$ cat config.mk
export PLATFORM = ihp-sg13g2
export DESIGN_NAME = exc_unit_flat
export DESIGN_NICKNAME = d
export VERILOG_FILES = /design/src/rtl/exc_unit_if.sv /design/src/rtl/exc_unit.sv /design/src/flat_wrapper.sv
export SDC_FILE = /design/constraint.sdc
export NUM_CORES = 1
export LEC_CHECK = 0
export CAP_MARGIN = 20
export CORE_MARGIN = 25
export CORE_UTILIZATION = 55
export CTS_CLUSTER_SIZE = 5
export DETAILED_ROUTE_END_ITERATION = 6
export DONT_BUFFER_PORTS = 1
export PLACE_DENSITY = 0.74
export SLEW_MARGIN = 20
export SYNTH_ARGS = -nofsm -noshare
export SYNTH_HDL_FRONTEND = slang
export SYNTH_SLANG_ARGS = --single-unit
$ cat constraint.sdc
create_clock -name clk -period 1.4 [get_ports clk]
set_input_delay 0.28 -clock clk [delete_from_list [all_inputs] [get_ports clk]]
set_output_delay 0.28 -clock clk [all_outputs]
set_load 0.005 [all_outputs]
$ cat src/rtl/exc_unit_if.sv
// rtl/exc_unit_if.sv - exception unit bus: check-point instruction inputs, redirect/status outputs
interface exc_unit_if #(
  parameter int XLEN = 32
);
  logic            instr_valid;
  logic [XLEN-1:0] instr_pc;
  logic            excp;
  logic            ovf;
  logic            eret;
  logic            irq;
  logic            redirect;
  logic [XLEN-1:0] redirect_pc;
  logic            flush;
  logic [XLEN-1:0] epc;
  logic [4:0]      cause;
  logic            in_handler;
  logic            dbl_fault;

  // Pipeline control side: presents the instruction, consumes the redirect
  modport master (
    output instr_valid, instr_pc, excp, ovf, eret, irq,
    input  redirect, redirect_pc, flush, epc, cause, in_handler, dbl_fault
  );

  // Exception unit side
  modport slave (
    input  instr_valid, instr_pc, excp, ovf, eret, irq,
    output redirect, redirect_pc, flush, epc, cause, in_handler, dbl_fault
  );
endinterface

$ cat src/rtl/exc_unit.sv
// rtl/exc_unit.sv - trap/exception sequencer; EXC_IRQ_EN enables the synchronised irq source
module exc_unit #(
  parameter int              XLEN        = 32,
  parameter logic [XLEN-1:0] HANDLER_VEC = 32'h0000_0180
) (
  input  logic       clk,
  input  logic       reset,
  exc_unit_if.slave  exc
);

  localparam logic [4:0] CAUSE_INT = 5'd0;
  localparam logic [4:0] CAUSE_RI  = 5'd10;
  localparam logic [4:0] CAUSE_OV  = 5'd12;

  typedef enum logic {
    S_IDLE,
    S_HANDLER
  } state_t;

  state_t          r_state;
  logic            r_redirect;
  logic            r_flush;
  logic [XLEN-1:0] r_redirect_pc;
  logic [XLEN-1:0] r_epc;
  logic [4:0]      r_cause;
  logic            r_in_handler;
  logic            r_dbl_fault;
  logic            w_irq_pend;
  logic            w_fault;
  logic            w_trap;
  logic [4:0]      w_cause;

`ifdef EXC_IRQ_EN
  logic r_irq_meta;
  logic r_irq_sync;

  // Two-flop synchroniser; the synced level itself is the pending interrupt
  always_ff @(posedge clk) begin
    if (!reset) begin
      r_irq_meta <= 1'b0;
      r_irq_sync <= 1'b0;
    end else begin
      r_irq_meta <= exc.irq;
      r_irq_sync <= r_irq_meta;
    end
  end

  assign w_irq_pend = r_irq_sync;
`else
  assign w_irq_pend = 1'b0;
`endif

  assign w_fault = exc.excp | exc.ovf;
  assign w_trap  = exc.instr_valid & (w_fault | exc.eret | w_irq_pend);

  // Same-cycle priority: illegal > overflow > stray eret > interrupt
  always_comb begin
    w_cause = CAUSE_INT;
    if (exc.excp)      w_cause = CAUSE_RI;
    else if (exc.ovf)  w_cause = CAUSE_OV;
    else if (exc.eret) w_cause = CAUSE_RI;
  end

  // Sequencer: trap entry from IDLE, eret return and double-fault tracking from HANDLER
  always_ff @(posedge clk) begin
    if (!reset) begin
      r_state       <= S_IDLE;
      r_redirect    <= 1'b0;
      r_flush       <= 1'b0;
      r_redirect_pc <= '0;
      r_epc         <= '0;
      r_cause       <= '0;
      r_in_handler  <= 1'b0;
      r_dbl_fault   <= 1'b0;
    end else begin
      r_redirect <= 1'b0;
      r_flush    <= 1'b0;
      case (r_state)
        S_IDLE: begin
          if (w_trap) begin
            r_epc         <= exc.instr_pc;
            r_cause       <= w_cause;
            r_redirect    <= 1'b1;
            r_flush       <= 1'b1;
            r_redirect_pc <= HANDLER_VEC;
            r_in_handler  <= 1'b1;
            r_state       <= S_HANDLER;
          end
        end
        S_HANDLER: begin
          if (exc.instr_valid && w_fault) begin
            r_dbl_fault <= 1'b1;
          end
          if (exc.instr_valid && exc.eret) begin
            r_redirect    <= 1'b1;
            r_flush       <= 1'b1;
            r_redirect_pc <= r_epc;
            r_in_handler  <= 1'b0;
            r_state       <= S_IDLE;
          end
        end
        default: r_state <= S_IDLE;
      endcase
    end
  end

  assign exc.redirect    = r_redirect;
  assign exc.flush       = r_flush;
  assign exc.redirect_pc = r_redirect_pc;
  assign exc.epc         = r_epc;
  assign exc.cause       = r_cause;
  assign exc.in_handler  = r_in_handler;
  assign exc.dbl_fault   = r_dbl_fault;

endmodule
$ cat src/flat_wrapper.sv
// flat-port wrapper written by rule: the top's interface ports become plain ports
module exc_unit_flat 
#(
  parameter int              XLEN        = 32,
  parameter logic [XLEN-1:0] HANDLER_VEC = 32'h0000_0180
)
  (clk, reset, exc_instr_valid, exc_instr_pc, exc_excp, exc_ovf, exc_eret, exc_irq, exc_redirect, exc_redirect_pc, exc_flush, exc_epc, exc_cause, exc_in_handler, exc_dbl_fault);
  exc_unit_if #(.XLEN(XLEN)) exc_i ();
  input  logic clk;
  input  logic reset;
  input wire logic [$bits(exc_i.instr_valid)-1:0] exc_instr_valid;
  input wire logic [$bits(exc_i.instr_pc)-1:0] exc_instr_pc;
  input wire logic [$bits(exc_i.excp)-1:0] exc_excp;
  input wire logic [$bits(exc_i.ovf)-1:0] exc_ovf;
  input wire logic [$bits(exc_i.eret)-1:0] exc_eret;
  input wire logic [$bits(exc_i.irq)-1:0] exc_irq;
  output wire logic [$bits(exc_i.redirect)-1:0] exc_redirect;
  output wire logic [$bits(exc_i.redirect_pc)-1:0] exc_redirect_pc;
  output wire logic [$bits(exc_i.flush)-1:0] exc_flush;
  output wire logic [$bits(exc_i.epc)-1:0] exc_epc;
  output wire logic [$bits(exc_i.cause)-1:0] exc_cause;
  output wire logic [$bits(exc_i.in_handler)-1:0] exc_in_handler;
  output wire logic [$bits(exc_i.dbl_fault)-1:0] exc_dbl_fault;
  assign exc_i.instr_valid = exc_instr_valid;
  assign exc_i.instr_pc = exc_instr_pc;
  assign exc_i.excp = exc_excp;
  assign exc_i.ovf = exc_ovf;
  assign exc_i.eret = exc_eret;
  assign exc_i.irq = exc_irq;
  assign exc_redirect = exc_i.redirect;
  assign exc_redirect_pc = exc_i.redirect_pc;
  assign exc_flush = exc_i.flush;
  assign exc_epc = exc_i.epc;
  assign exc_cause = exc_i.cause;
  assign exc_in_handler = exc_i.in_handler;
  assign exc_dbl_fault = exc_i.dbl_fault;
  exc_unit #(.XLEN(XLEN), .HANDLER_VEC(HANDLER_VEC)) u_core (.clk(clk), .reset(reset), .exc(exc_i));
endmodule
## Word level (Yosys, flattened, before mapping)

Cells that the tools add are included.

| word-level totals | value |
|---|---|
| output and inout port bits | 73 |
| input port bits | 39 |
| register bits | 73 |
| logic and storage cells | 32 |

| operators by class | value |
|---|---|
| reductions and logical operators | 5 |
| multiplexer cells | 14 |
| bitwise logic cells | 4 |
| equal/unequal tests | 2 |

Operators with widths:

| kind | number |
|---|---|
| two-way mux 32 bit | 2 |
| case mux 32 bit (2 select lines) | 1 |
| two-way mux 5 bit | 2 |
| case mux 1 bit (2 select lines) | 3 |
| AND reduction 2 bit | 3 |
| two-way mux 1 bit | 5 |
| two-way mux 4 bit | 1 |
| logical AND 1 bit | 2 |
| inequality test 2 x 1 -> 1 bit, second input constant | 1 |
| inequality test 2 bit, second input constant | 1 |
| bitwise OR 1 bit | 2 |
| bitwise AND 1 bit | 1 |
| NOT 1 bit | 1 |

## Logic depth before layout (Yosys ltp)

Gate-level depths: netlist of run 1.

| logic depth | value |
|---|---|
| word-level depth | 5 |
| gate-level depth with buffers | 6 |

## Worst setup path after synthesis of run 1

OpenSTA, ideal clock, no wires.

| path | value |
|---|---|
| path type | input-to-reg |
| start point | input port exc_instr_valid |
| end point | register u_core.r_epc[3] (netlist: u_core.exc.epc[3]) |
| required time | 1274 ps |
| buffers on the path | 2 |
| stages on the path | 6 |
| slack | 441 ps |
| arrival time | 833 ps |
| cell sequence | nor2b_2 > nor2b_2 > buf_8 > buf_8 > nand2_1 > a21oi_1 |

| between the ends | value |
|---|---|
| cells in the longest elaborated chain, start to end | 2 |

Ends and longest elaborated chain:

| element | line | RTL |
|---|---|---|
| start: declaration | flat_wrapper.sv:11 | `input wire logic [$bits(exc_i.instr_valid)-1:0] exc_instr_valid;` |
| bitwise AND 1 bit | exc_unit.sv:54 | `assign w_trap = exc.instr_valid & (w_fault \| exc.eret \| w_irq_pend);` |
| AND reduction 2 bit (no line) | n/a |  |
| end signal: assignment | exc_unit.sv:81 | `r_epc <= exc.instr_pc;` |
| end: declaration | exc_unit.sv:24 | `logic [XLEN-1:0] r_epc;` |

No other way between the ends.
A chain may end at the register's enable or synchronous reset.

## Worst setup path after layout of run 1

| path | value |
|---|---|
| start point | register u_core.r_state |
| end point | register u_core.r_epc[25] (netlist: u_core.exc.epc[25]) |

| between the ends | value |
|---|---|
| cells in the longest elaborated chain, start to end | 2 |

Ends and longest elaborated chain:

| element | line | RTL |
|---|---|---|
| start: declaration | exc_unit.sv:20 | `state_t r_state;` |
| start signal: assignment | exc_unit.sv:67 | `r_state <= S_IDLE;` |
| start signal: assignment | exc_unit.sv:87 | `r_state <= S_HANDLER;` |
| start signal: assignment | exc_unit.sv:99 | `r_state <= S_IDLE;` |
| NOT 1 bit (no line) | n/a |  |
| AND reduction 2 bit (no line) | n/a |  |

No other way between the ends.

==> results.py, run 1 <==
metrics = {
    "timing": {
        "drv_fanout": 1,
        "slew_headroom_pct": 91.3,
        "rsz0062_at_grt": "no",
        "setup_violations": 0,
        "worst_pin_slew_ns": 0.218,
        "fin_setup_tns_ns": 0,
        "slew_violations": 0,
        "skew_ns": 0.00362,
        "finalHoldViolCount": 0,
        "fin_crit_ns": 1.14,
        "fin_crit_sh_pct": 81.2,
        "fmax_ghz": 0.880,
    },
    "synth": {
        "yosysWarnings": 1,
        "ys_seq_area_share_pct": 61.8,
        "syn_avg_cell_area_um2": 17.6,
        "ys.flop_type": "dfrbpq_1",
        "synth.largest_area_cell": "dfrbpq_1",
        "synth_top_area_share_pct": 61.8,
        "synth_compound_area_share_pct": 12.1,
        "netlist_instances": 320,
        "synthDistinctLibCells": 21,
        "synth_area_mm2": 0.00563,
        "netlist_top_cells_count": "71 x dfrbpq_1, 65 x a21oi_1, 64 x nand2_1, 33 x nand2b_1, 31 x nand3_1",
        "synthMuxAreaShare_pct": 0,
        "synth_seq_cells": 71,
        "synth_comb_area_leader": "simple AND/OR/NAND/NOR gates",
        "synth-simple-area-share_pct": 20.5,
        "synth-xor-area-share_pct": 0,
        "synthTopCellsByArea": "dfrbpq_1 62%, a21oi_1 10%, nand2_1 8.3%",
        "yosysMostFrequentCell": "dfrbpq_1",
    },
    "global_routing": {
        "grt-ovfl-total": 0,
        "grt_pass1_wl_um": 17400,
        "antenna_found_initial": 0,
        "grt_pass1_vias": 2388,
        "grt_start_max_net_pins": 17,
        "grt_usage_pct": 7.23,
    },
    "clock_network": {
        "cts.sinks": 71,
        "path_clk_slew_ns": 0.03,
        "clk_latency_ns": 0.33,
        "cts_buffer_depth": 2,
        "cts_tree": "built",
        "cts_made_buffers": 17,
        "cts-resized-gates": 0,
        "cts-root-buf": "buf_4",
        "htree_levels": 4,
        "post-cts-setup-buffers": 0,
        "cts_hold_buf": 0,
    },
    "final_layout": {
        "antenna_cells": 0,
        "fillers": 493,
        "area_delta_synth_final_pct": 18.8,
        "nets": 460,
        "multi_input_area_mm2": 0.00184,
        "drive_gt1_share_pct": 6.54,
        "seq_area_mm2": 0.00348,
    },
    "setup_path": {
        "critPathLaunch": "u_core.r_state$_SDFF_PN0_",
        "worstPathMaxFanout": 7,
        "cp.required_ns": 1.61,
        "start_kind": "flop",
        "worst_path_dominant_cell_family": "simple AND/OR/NAND/NOR gates",
        "cp-end-kind": "flop",
        "cpMaxStageDelayCell": "dfrbpq_1",
        "r2r_start": "u_core.r_state$_SDFF_PN0_",
        "worstSetupPathType": "flop to flop",
        "cpPeakStageDelay_ns": 0.23,
        "cp_num_buf_inv": 2,
        "cp.arrival_ns": 1.35,
        "path_cells": "nor2b_2, nor2b_2, buf_1, buf_1, nand2b_1, a21oi_1",
    },
    "power_and_ir_drop": {
        "peakVddDrop_mv": 6.60,
        "switchingPower_mw": 0.726,
        "p_comb_share_pct": 5.0,
        "seqPwrFrac_pct": 63.7,
        "internal_power_mw": 3.81,
        "pwr-share-clk_pct": 31.3,
        "p_per_area_mw_per_mm2": 679,
        "p_sw_share_pct": 16.0,
        "leakagePower_nw": 227,
        "power_mw": 4.54,
    },
    "die": {
        "die_h_um": 151,
        "nWellTaps": 0,
        "initial_core_util_pct": 57.1,
        "row_count": 26,
        "io_pins": 112,
        "floorplan.die_area_mm2": 0.0228,
        "die_width_um": 151,
        "core-area_mm2": 0.00986,
    },
    "detailed_routing": {
        "highest_layer": "Metal4",
        "drc_errors": 0,
        "firstDrtPassIters": 4,
        "dr_wl_metal3_um": 4960,
        "vias_per_cell": 5.38,
        "drt_iter0_drc": 155,
        "wl_metal2_um": 6580,
        "ant_nets": 0,
        "vias": 2301,
        "wire_per_inst_um": 27.1,
        "wl_metal4_um": 73,
        "drt_wl_total_um": 11600,
    },
    "worst_hold_path": {
        "min_from": "reset",
        "hp-class": "primary input to flop",
    },
    "job": {
        "maxCapViolCount": 0,
    },
    "run_status": {
        "violations": "fanout limit",
        "status": "finished with violations",
    },
    "placed_design": {
        "dp.final_hpwl_um": 9610,
        "place.gp.congestion": 0.519,
        "port_buffers": 0,
    },
}
==> metrics by stage <==
| stage | utilization (%) | hold slack (ns) | setup WS (ns) | cells | cell area [µm²] |
|---|---|---|---|---|---|
| after global placement | 63.4 | 0.309 | 0.217 | 402 | 6250 |
| after detailed placement | 63.4 | 0.308 | 0.185 | 402 | 6250 |
| final | 67.8 | 0.0369 | 0.264 | 428 | 6690 |
| after floorplan | - | 0.272 | 0.441 | 391 | 6140 |
| after CTS | 67.8 | 0.0307 | 0.263 | 428 | 6690 |
| after global routing | 67.8 | 0.0150 | 0.141 | 428 | 6690 |
==> cell type report <==
cell class	instances	share of cell area, %
Sequential cell	71	52.0
Multi-Input combinational cell	214	27.5
Tie cell	73	7.92
Clock buffer	17	5.86
Timing Repair Buffer	38	5.53
Clock inverter	9	0.733
Inverter	6	0.488
==> layout by cell type (no fill, tap or decap) <==
| master | count |
|---|---|
| buf_8 | 21 |
| tielo | 2 |
| buf_4 | 2 |
| buf_2 | 3 |
| nor2b_2 | 2 |
| nor3_1 | 1 |
| buf_1 | 29 |
| o21ai_1 | 6 |
| a221oi_1 | 1 |
| and3_1 | 1 |
| nor2_1 | 6 |
| nand2b_1 | 33 |
| nand2_1 | 64 |
| nand3_1 | 31 |
| a21oi_1 | 65 |
| nor2b_1 | 1 |
| a21o_1 | 1 |
| and2_1 | 1 |
| tiehi | 71 |
| a22oi_1 | 1 |
| inv_1 | 15 |
| dfrbpq_1 | 71 |
==> power groups by stage <==
stage	sequential [mW]	clock [mW]	combinational, mW
finish	2.89	1.42	0.227
global route	2.90	1.54	0.256
CTS	2.90	1.45	0.224
detailed placement	2.92	0	0.224
global placement	2.92	0	0.215
floorplan	2.90	0	0.178
==> worst register-to-register path: cells and delay by family, from the launching register on <==
kind	cells	stage delay, ns
flops	1	0.23
simple gates	3	0.39
buf+inv	2	0.35
compound gates	1	0.06
==> layer usage <==
| metal | vias to the layer above | track usage, % |
|---|---|---|
| Metal1 | 1259 | - |
| Metal2 | 1018 | 19.3 |
| Metal3 | 24 | 10.7 |
| Metal4 | 0 | 0 |
| Metal5 | - | 0 |
==> worst paths after layout <==
kind / cells after the start / end / slack, ns
setup / recovery: 6 / u_core.exc.epc[25]$_SDFFE_PN0P_ / 0.26
hold / removal: 2 / u_core.exc.cause[3]$_SDFFE_PN0P_ / 0.04
setup reg to reg: 6 / u_core.exc.epc[25]$_SDFFE_PN0P_ / 0.26
hold reg to reg: 2 / u_core.exc.redirect_pc[7]$_SDFFE_PN0P_ / 0.31
==> registers in the layout, indices dropped and copies added (netlist names) <==
signal and flops:
u_core.exc.cause 3, u_core.exc.redirect_pc 32, u_core.r_state 1, u_core.exc.redirect 1
u_core.exc.in_handler 1, u_core.exc.epc 32, u_core.exc.dbl_fault 1
==> logic make-up (layout without fill, tap and decap cells) <==
kind of cell,after synthesis,after routing
flops,71,71
buf+inv,33,70
compound gates,74,74
other cells,2,73
simple gates,140,140
Power figures use the tool's default switching activity.
==> inputs of run 2 (changes only) <==
- clock period: 1.4 -> 1.2 ns (I/O delays scaled with it)
==> run 2 against run 1 <==
Against the previous run: utilization is 2.8 points higher; worst setup slack got worse by 0.12 ns; wire length grew 2.9%; the run still ends with fanout limit unresolved; design area grew 4.2%; first-iteration DRC count down 25%; power is 18% higher; count of clock-buffer cells in the layout is the same; via count rose by 4.7%; flip-flop and latch count stayed put; register-to-register slack worse by 0.12 ns.
==> results.py, run 2 (synthesis gave the netlist of run 1 again) <==
metrics = {
    "timing": {
        "skew_ns": 0.00228,
        "fin_setup_tns_ns": 0,
        "slew_violations": 0,
        "fmax_ghz": 0.948,
        "timing.final.ws_setup_ns": 0.145,
        "slew_headroom_pct": 91.7,
        "fin_crit_ns": 1.06,
        "fin_crit_sh_pct": 87.9,
        "setup_violations": 0,
        "drv_fanout": 1,
        "rsz0062_at_grt": "no",
        "worst_pin_slew_ns": 0.209,
        "finalHoldViolCount": 0,
    },
    "setup_path": {
        "cp-end-kind": "flop",
        "worstPathMaxFanout": 8,
        "cp.required_ns": 1.40,
        "cp.arrival_ns": 1.25,
        "start_kind": "flop",
        "worstSetupPathType": "flop to flop",
    },
    "placed_design": {
        "place_area_mm2": 0.00629,
        "dp_worst_setup_slack_ns": 0.0496,
        "place.gp.congestion": 0.515,
        "dp_cells": 408,
        "port_buffers": 0,
        "dp.final_hpwl_um": 9520,
    },
    "global_routing": {
        "grt_start_max_net_pins": 17,
        "grt_usage_pct": 7.35,
        "antenna_found_initial": 0,
        "grt_pass1_wl_um": 17500,
        "grt_pass1_vias": 2420,
        "grt-ovfl-total": 0,
    },
    "final_layout": {
        "nets": 480,
        "multi_input_area_mm2": 0.00184,
        "fillers": 450,
        "antenna_cells": 0,
        "final_cell_mix": "71 x dfrbpq_1, 71 x tiehi, 65 x a21oi_1",
        "fin_cells": 448,
        "design_area_mm2": 0.00697,
        "seq_area_mm2": 0.00348,
        "area_delta_synth_final_pct": 23.8,
        "drive_gt1_share_pct": 6.47,
    },
    "detailed_routing": {
        "ant_nets": 0,
        "firstDrtPassIters": 4,
        "drt_wl_total_um": 12000,
        "vias_per_cell": 5.38,
        "drc_errors": 0,
        "drt_iter0_drc": 116,
        "vias": 2408,
        "wire_per_inst_um": 26.7,
    },
    "power_and_ir_drop": {
        "peakVddDrop_mv": 9.20,
        "switchingPower_mw": 0.857,
        "p_per_area_mw_per_mm2": 766,
        "p_sw_share_pct": 16.0,
        "seqPwrFrac_pct": 63.2,
        "internal_power_mw": 4.48,
        "pwr-share-clk_pct": 31.2,
        "leakagePower_nw": 221,
        "p_comb_share_pct": 5.7,
    },
    "clock_network": {
        "cts_buffer_depth": 2,
        "cts-root-buf": "buf_4",
        "cts_made_buffers": 17,
        "path_clk_slew_ns": 0.03,
        "htree_levels": 4,
        "cts_tree": "built",
        "cts.sinks": 71,
        "clk_latency_ns": 0.33,
    },
    "run_status": {
        "violations": "fanout limit",
        "status": "finished with violations",
    },
    "die": {
        "core-area_mm2": 0.00986,
        "die_width_um": 151,
        "nWellTaps": 0,
        "io_pins": 112,
        "die_h_um": 151,
        "initial_core_util_pct": 57.1,
        "floorplan.die_area_mm2": 0.0228,
        "row_count": 26,
    },
    "job": {
        "maxCapViolCount": 0,
    },
    "worst_hold_path": {
        "hp-class": "primary input to flop",
    },
}
-- run 2: power by group through the flow --
stage | registers, mW | clock network (mW) | logic [mW]
4_1_cts | 3.38 | 1.70 | 0.272
6_report | 3.37 | 1.66 | 0.303
3_5_place_dp | 3.41 | 0 | 0.266
3_3_place_gp | 3.41 | 0 | 0.259
5_1_grt | 3.38 | 1.80 | 0.341
2_1_floorplan | 3.38 | 0 | 0.208
-- run 2: cell type report --
type / instances / share of cell area [%]
Tie cell: 73 / 7.61
Timing Repair Buffer: 58 / 9.22
Inverter: 6 / 0.469
Clock inverter: 9 / 0.703
Multi-Input combinational cell: 214 / 26.4
Clock buffer: 17 / 5.63
Sequential cell: 71 / 49.9
-- run 2: critical path, cell delays in order (launching register included) --
cell and delay [ns]:
dfrbpq_1 0.22, nor2b_2 0.12, nor2b_2 0.16, buf_8 0.10
buf_1 0.14, nand2_1 0.08, a21oi_1 0.09
-- run 2: metal layers --
layer	global-route usage [%]	wire (µm)
Metal5	0	0
Metal4	0	208
Metal3	11.2	5100
Metal2	19.1	6640
-- run 2: metrics by stage --
step | utilization, % | total power, mW | hold WS, ns
2_1_floorplan | - | 3.59 | 0.272
3_3_place_gp | 63.8 | 3.67 | 0.307
3_5_place_dp | 63.8 | 3.68 | 0.307
4_1_cts | 68.6 | 5.35 | 0.000415
5_1_grt | 70.6 | 5.52 | 0.000603
6_report | 70.6 | 5.34 | 0.0126
-- run 2: timing repair --
action / in CTS / in global routing
endpoints found under the hold margin: 6 / 12
hold buffers: 2 / 12
setup buffers: 0 / 0
gates resized for setup: 0 / 2
setup endpoints to repair: 0 / 4
-- run 2: path summary, 6_finish.rpt --
kind	start	to	slack [ns]	cells after the start
setup / recovery	u_core.r_state$_SDFF_PN0_	u_core.exc.epc[22]$_SDFFE_PN0P_	0.14	6
setup reg to reg	u_core.r_state$_SDFF_PN0_	u_core.exc.epc[22]$_SDFFE_PN0P_	0.14	6
hold / removal	exc_instr_pc[10]	u_core.exc.epc[10]$_SDFFE_PN0P_	0.01	2
hold reg to reg	u_core.exc.redirect_pc[8]$_SDFFE_PN0P_	u_core.exc.redirect_pc[8]$_SDFFE_PN0P_	0.30	2
==> inputs of run 3 (changes only) <==
==> constraint.sdc (replaced) <==
create_clock -name clk -period 1.2 [get_ports clk]
set_input_delay 0.24 -clock clk [delete_from_list [all_inputs] [get_ports clk]]
set_output_delay 0.24 -clock clk [all_outputs]
set_load 0.05 [all_outputs]
==> run 3 against run 2 <==
Against the previous run: clock skew up 0.0011 ns; count of clock-buffer cells in the layout is the same; critical path type unchanged; die area unchanged; the flow still finishes with violations (fanout limit); power up 2.9%.
==> results.py, run 3 (synthesis gave the netlist of run 1 again) <==
metrics = {
    "timing": {
        "setup_violations": 0,
        "fin_crit_ns": 1.08,
        "holdWs_ns": 0.0136,
        "timing.final.ws_setup_ns": 0.119,
        "fin_crit_sh_pct": 90.1,
        "worst_pin_slew_ns": 0.430,
        "slew_headroom_pct": 82.8,
        "fin_setup_tns_ns": 0,
        "fmax_ghz": 0.925,
        "rsz0062_at_grt": "no",
        "skew_ns": 0.00342,
        "finalHoldViolCount": 0,
        "slew_violations": 0,
        "drv_fanout": 1,
    },
    "placed_design": {
        "dp_worst_setup_slack_ns": 0.0204,
        "place.gp.congestion": 0.517,
        "place_area_mm2": 0.00631,
        "dp.final_hpwl_um": 9550,
        "port_buffers": 0,
        "dp_cells": 408,
    },
    "die": {
        "floorplan.die_area_mm2": 0.0228,
        "io_pins": 112,
        "nWellTaps": 0,
        "die_width_um": 151,
        "row_count": 26,
        "core-area_mm2": 0.00986,
        "die_h_um": 151,
        "initial_core_util_pct": 57.1,
    },
    "final_layout": {
        "fin_cells": 450,
        "design_area_mm2": 0.00700,
        "antenna_cells": 0,
        "nets": 482,
        "drive_gt1_share_pct": 7.11,
        "area_delta_synth_final_pct": 24.3,
        "finish.utilization_pct": 71.0,
        "final_cell_mix": "71 x dfrbpq_1, 71 x tiehi, 65 x a21oi_1",
    },
    "setup_path": {
        "r2r_start": "u_core.r_state$_SDFF_PN0_",
        "worstPathMaxFanout": 8,
        "r2r_cells": 7,
        "cp.arrival_ns": 1.29,
        "start_kind": "flop",
        "cp.required_ns": 1.41,
        "worstSetupPathType": "flop to flop",
        "r2r_setup_slack_ns": 0.12,
        "r2r-end": "u_core.exc.epc[21]$_SDFFE_PN0P_",
        "cp-end-kind": "flop",
    },
    "power_and_ir_drop": {
        "leakagePower_nw": 216,
        "internal_power_mw": 4.49,
        "switchingPower_mw": 1.01,
        "p_comb_share_pct": 5.8,
        "peakVddDrop_mv": 8.44,
        "seqPwrFrac_pct": 64.0,
        "p_sw_share_pct": 18.3,
        "power_mw": 5.49,
        "p_per_area_mw_per_mm2": 785,
        "pwr-share-clk_pct": 30.2,
    },
    "clock_network": {
        "cts_tree": "built",
        "path_clk_slew_ns": 0.03,
        "clk_latency_ns": 0.33,
        "cts.sinks": 71,
        "htree_levels": 4,
        "cts_made_buffers": 17,
        "cts-root-buf": "buf_4",
        "cts_buffer_depth": 2,
    },
    "worst_hold_path": {
        "hp-class": "primary input to flop",
        "hold_depth": 2,
        "hold_end": "u_core.exc.epc[2]$_SDFFE_PN0P_",
        "min_from": "exc_instr_pc[2]",
    },
    "detailed_routing": {
        "drt_iter0_drc": 145,
        "ant_nets": 0,
        "drc_errors": 0,
        "vias": 2421,
        "vias_per_cell": 5.38,
        "wire_per_inst_um": 26.7,
        "firstDrtPassIters": 4,
        "drt_wl_total_um": 12000,
    },
    "global_routing": {
        "grt_pass1_wl_um": 17500,
        "grt_pass1_vias": 2466,
        "grt-ovfl-total": 0,
        "antenna_found_initial": 0,
        "grt_usage_pct": 7.29,
        "grt_start_max_net_pins": 17,
    },
    "run_status": {
        "status": "finished with violations",
        "violations": "fanout limit",
    },
    "job": {
        "maxCapViolCount": 0,
    },
}
[run 3: cell types whose count changed in the layout (fill, tap and decap cells not counted)]
cell / change
buf_1: -2
buf_8: +1
nand2b_1: +1
buf_2: +3
nand2b_2: -1
[run 3: power groups by stage]
| stage | sequential (mW) | combinational (mW) | clock, mW |
|---|---|---|---|
| global placement | 3.55 | 0.268 | 0 |
| finish | 3.52 | 0.317 | 1.66 |
| floorplan | 3.52 | 0.216 | 0 |
| CTS | 3.52 | 0.283 | 1.69 |
| detailed placement | 3.55 | 0.279 | 0 |
| global route | 3.53 | 0.353 | 1.80 |
[run 3: worst max-delay path by stage]
| stage | startpoint | end | cells past startpoint |
|---|---|---|---|
| floorplan | exc_instr_valid | u_core.exc.epc[3]$_SDFFE_PN0P_ | 6 |
| global placement | exc_instr_valid | u_core.exc.epc[13]$_SDFFE_PN0P_ | 6 |
| detailed placement | exc_instr_valid | u_core.exc.epc[21]$_SDFFE_PN0P_ | 7 |
| CTS | u_core.r_state$_SDFF_PN0_ | u_core.exc.epc[21]$_SDFFE_PN0P_ | 7 |
| global route | u_core.r_state$_SDFF_PN0_ | u_core.exc.epc[21]$_SDFFE_PN0P_ | 7 |
| finish | u_core.r_state$_SDFF_PN0_ | u_core.exc.epc[21]$_SDFFE_PN0P_ | 7 |
[run 3: area by class of cell]
type	instances	area [µm²]
clock inverters	9	49.0
clock buffers	17	392
multi-input cells	214	1840
repair buffers	60	679
tie cells	73	530
inverters	6	32.7
fillers	459	2860
flip-flops and latches	71	3480
[run 3: worst max-delay path, stage by stage, from the launching register on]
cell,delay [ns]
dfrbpq_1,0.23
nor2b_2,0.08
nor2b_2,0.16
buf_8,0.11
buf_2,0.08
buf_1,0.13
nand2b_1,0.10
a21oi_1,0.08
[run 3: layer usage]
layer / wire length (µm) / track usage [%] / up-vias / part of all wire [%]
Metal2: 6790 / 18.9 / 1103 / 57
Metal1: - / - / 1301 / -
Metal3: 5130 / 11.2 / 17 / 43
Metal4: 92 / 0.0411 / 0 / 0.77
Metal5: 0 / 0 / - / 0
[run 3: repair_timing]
action	in CTS	in global routing
setup buffers	0	2
hold buffers	1	13
endpoints found under the setup margin	0	4
resized for setup	0	0
hold endpoints to repair	5	13
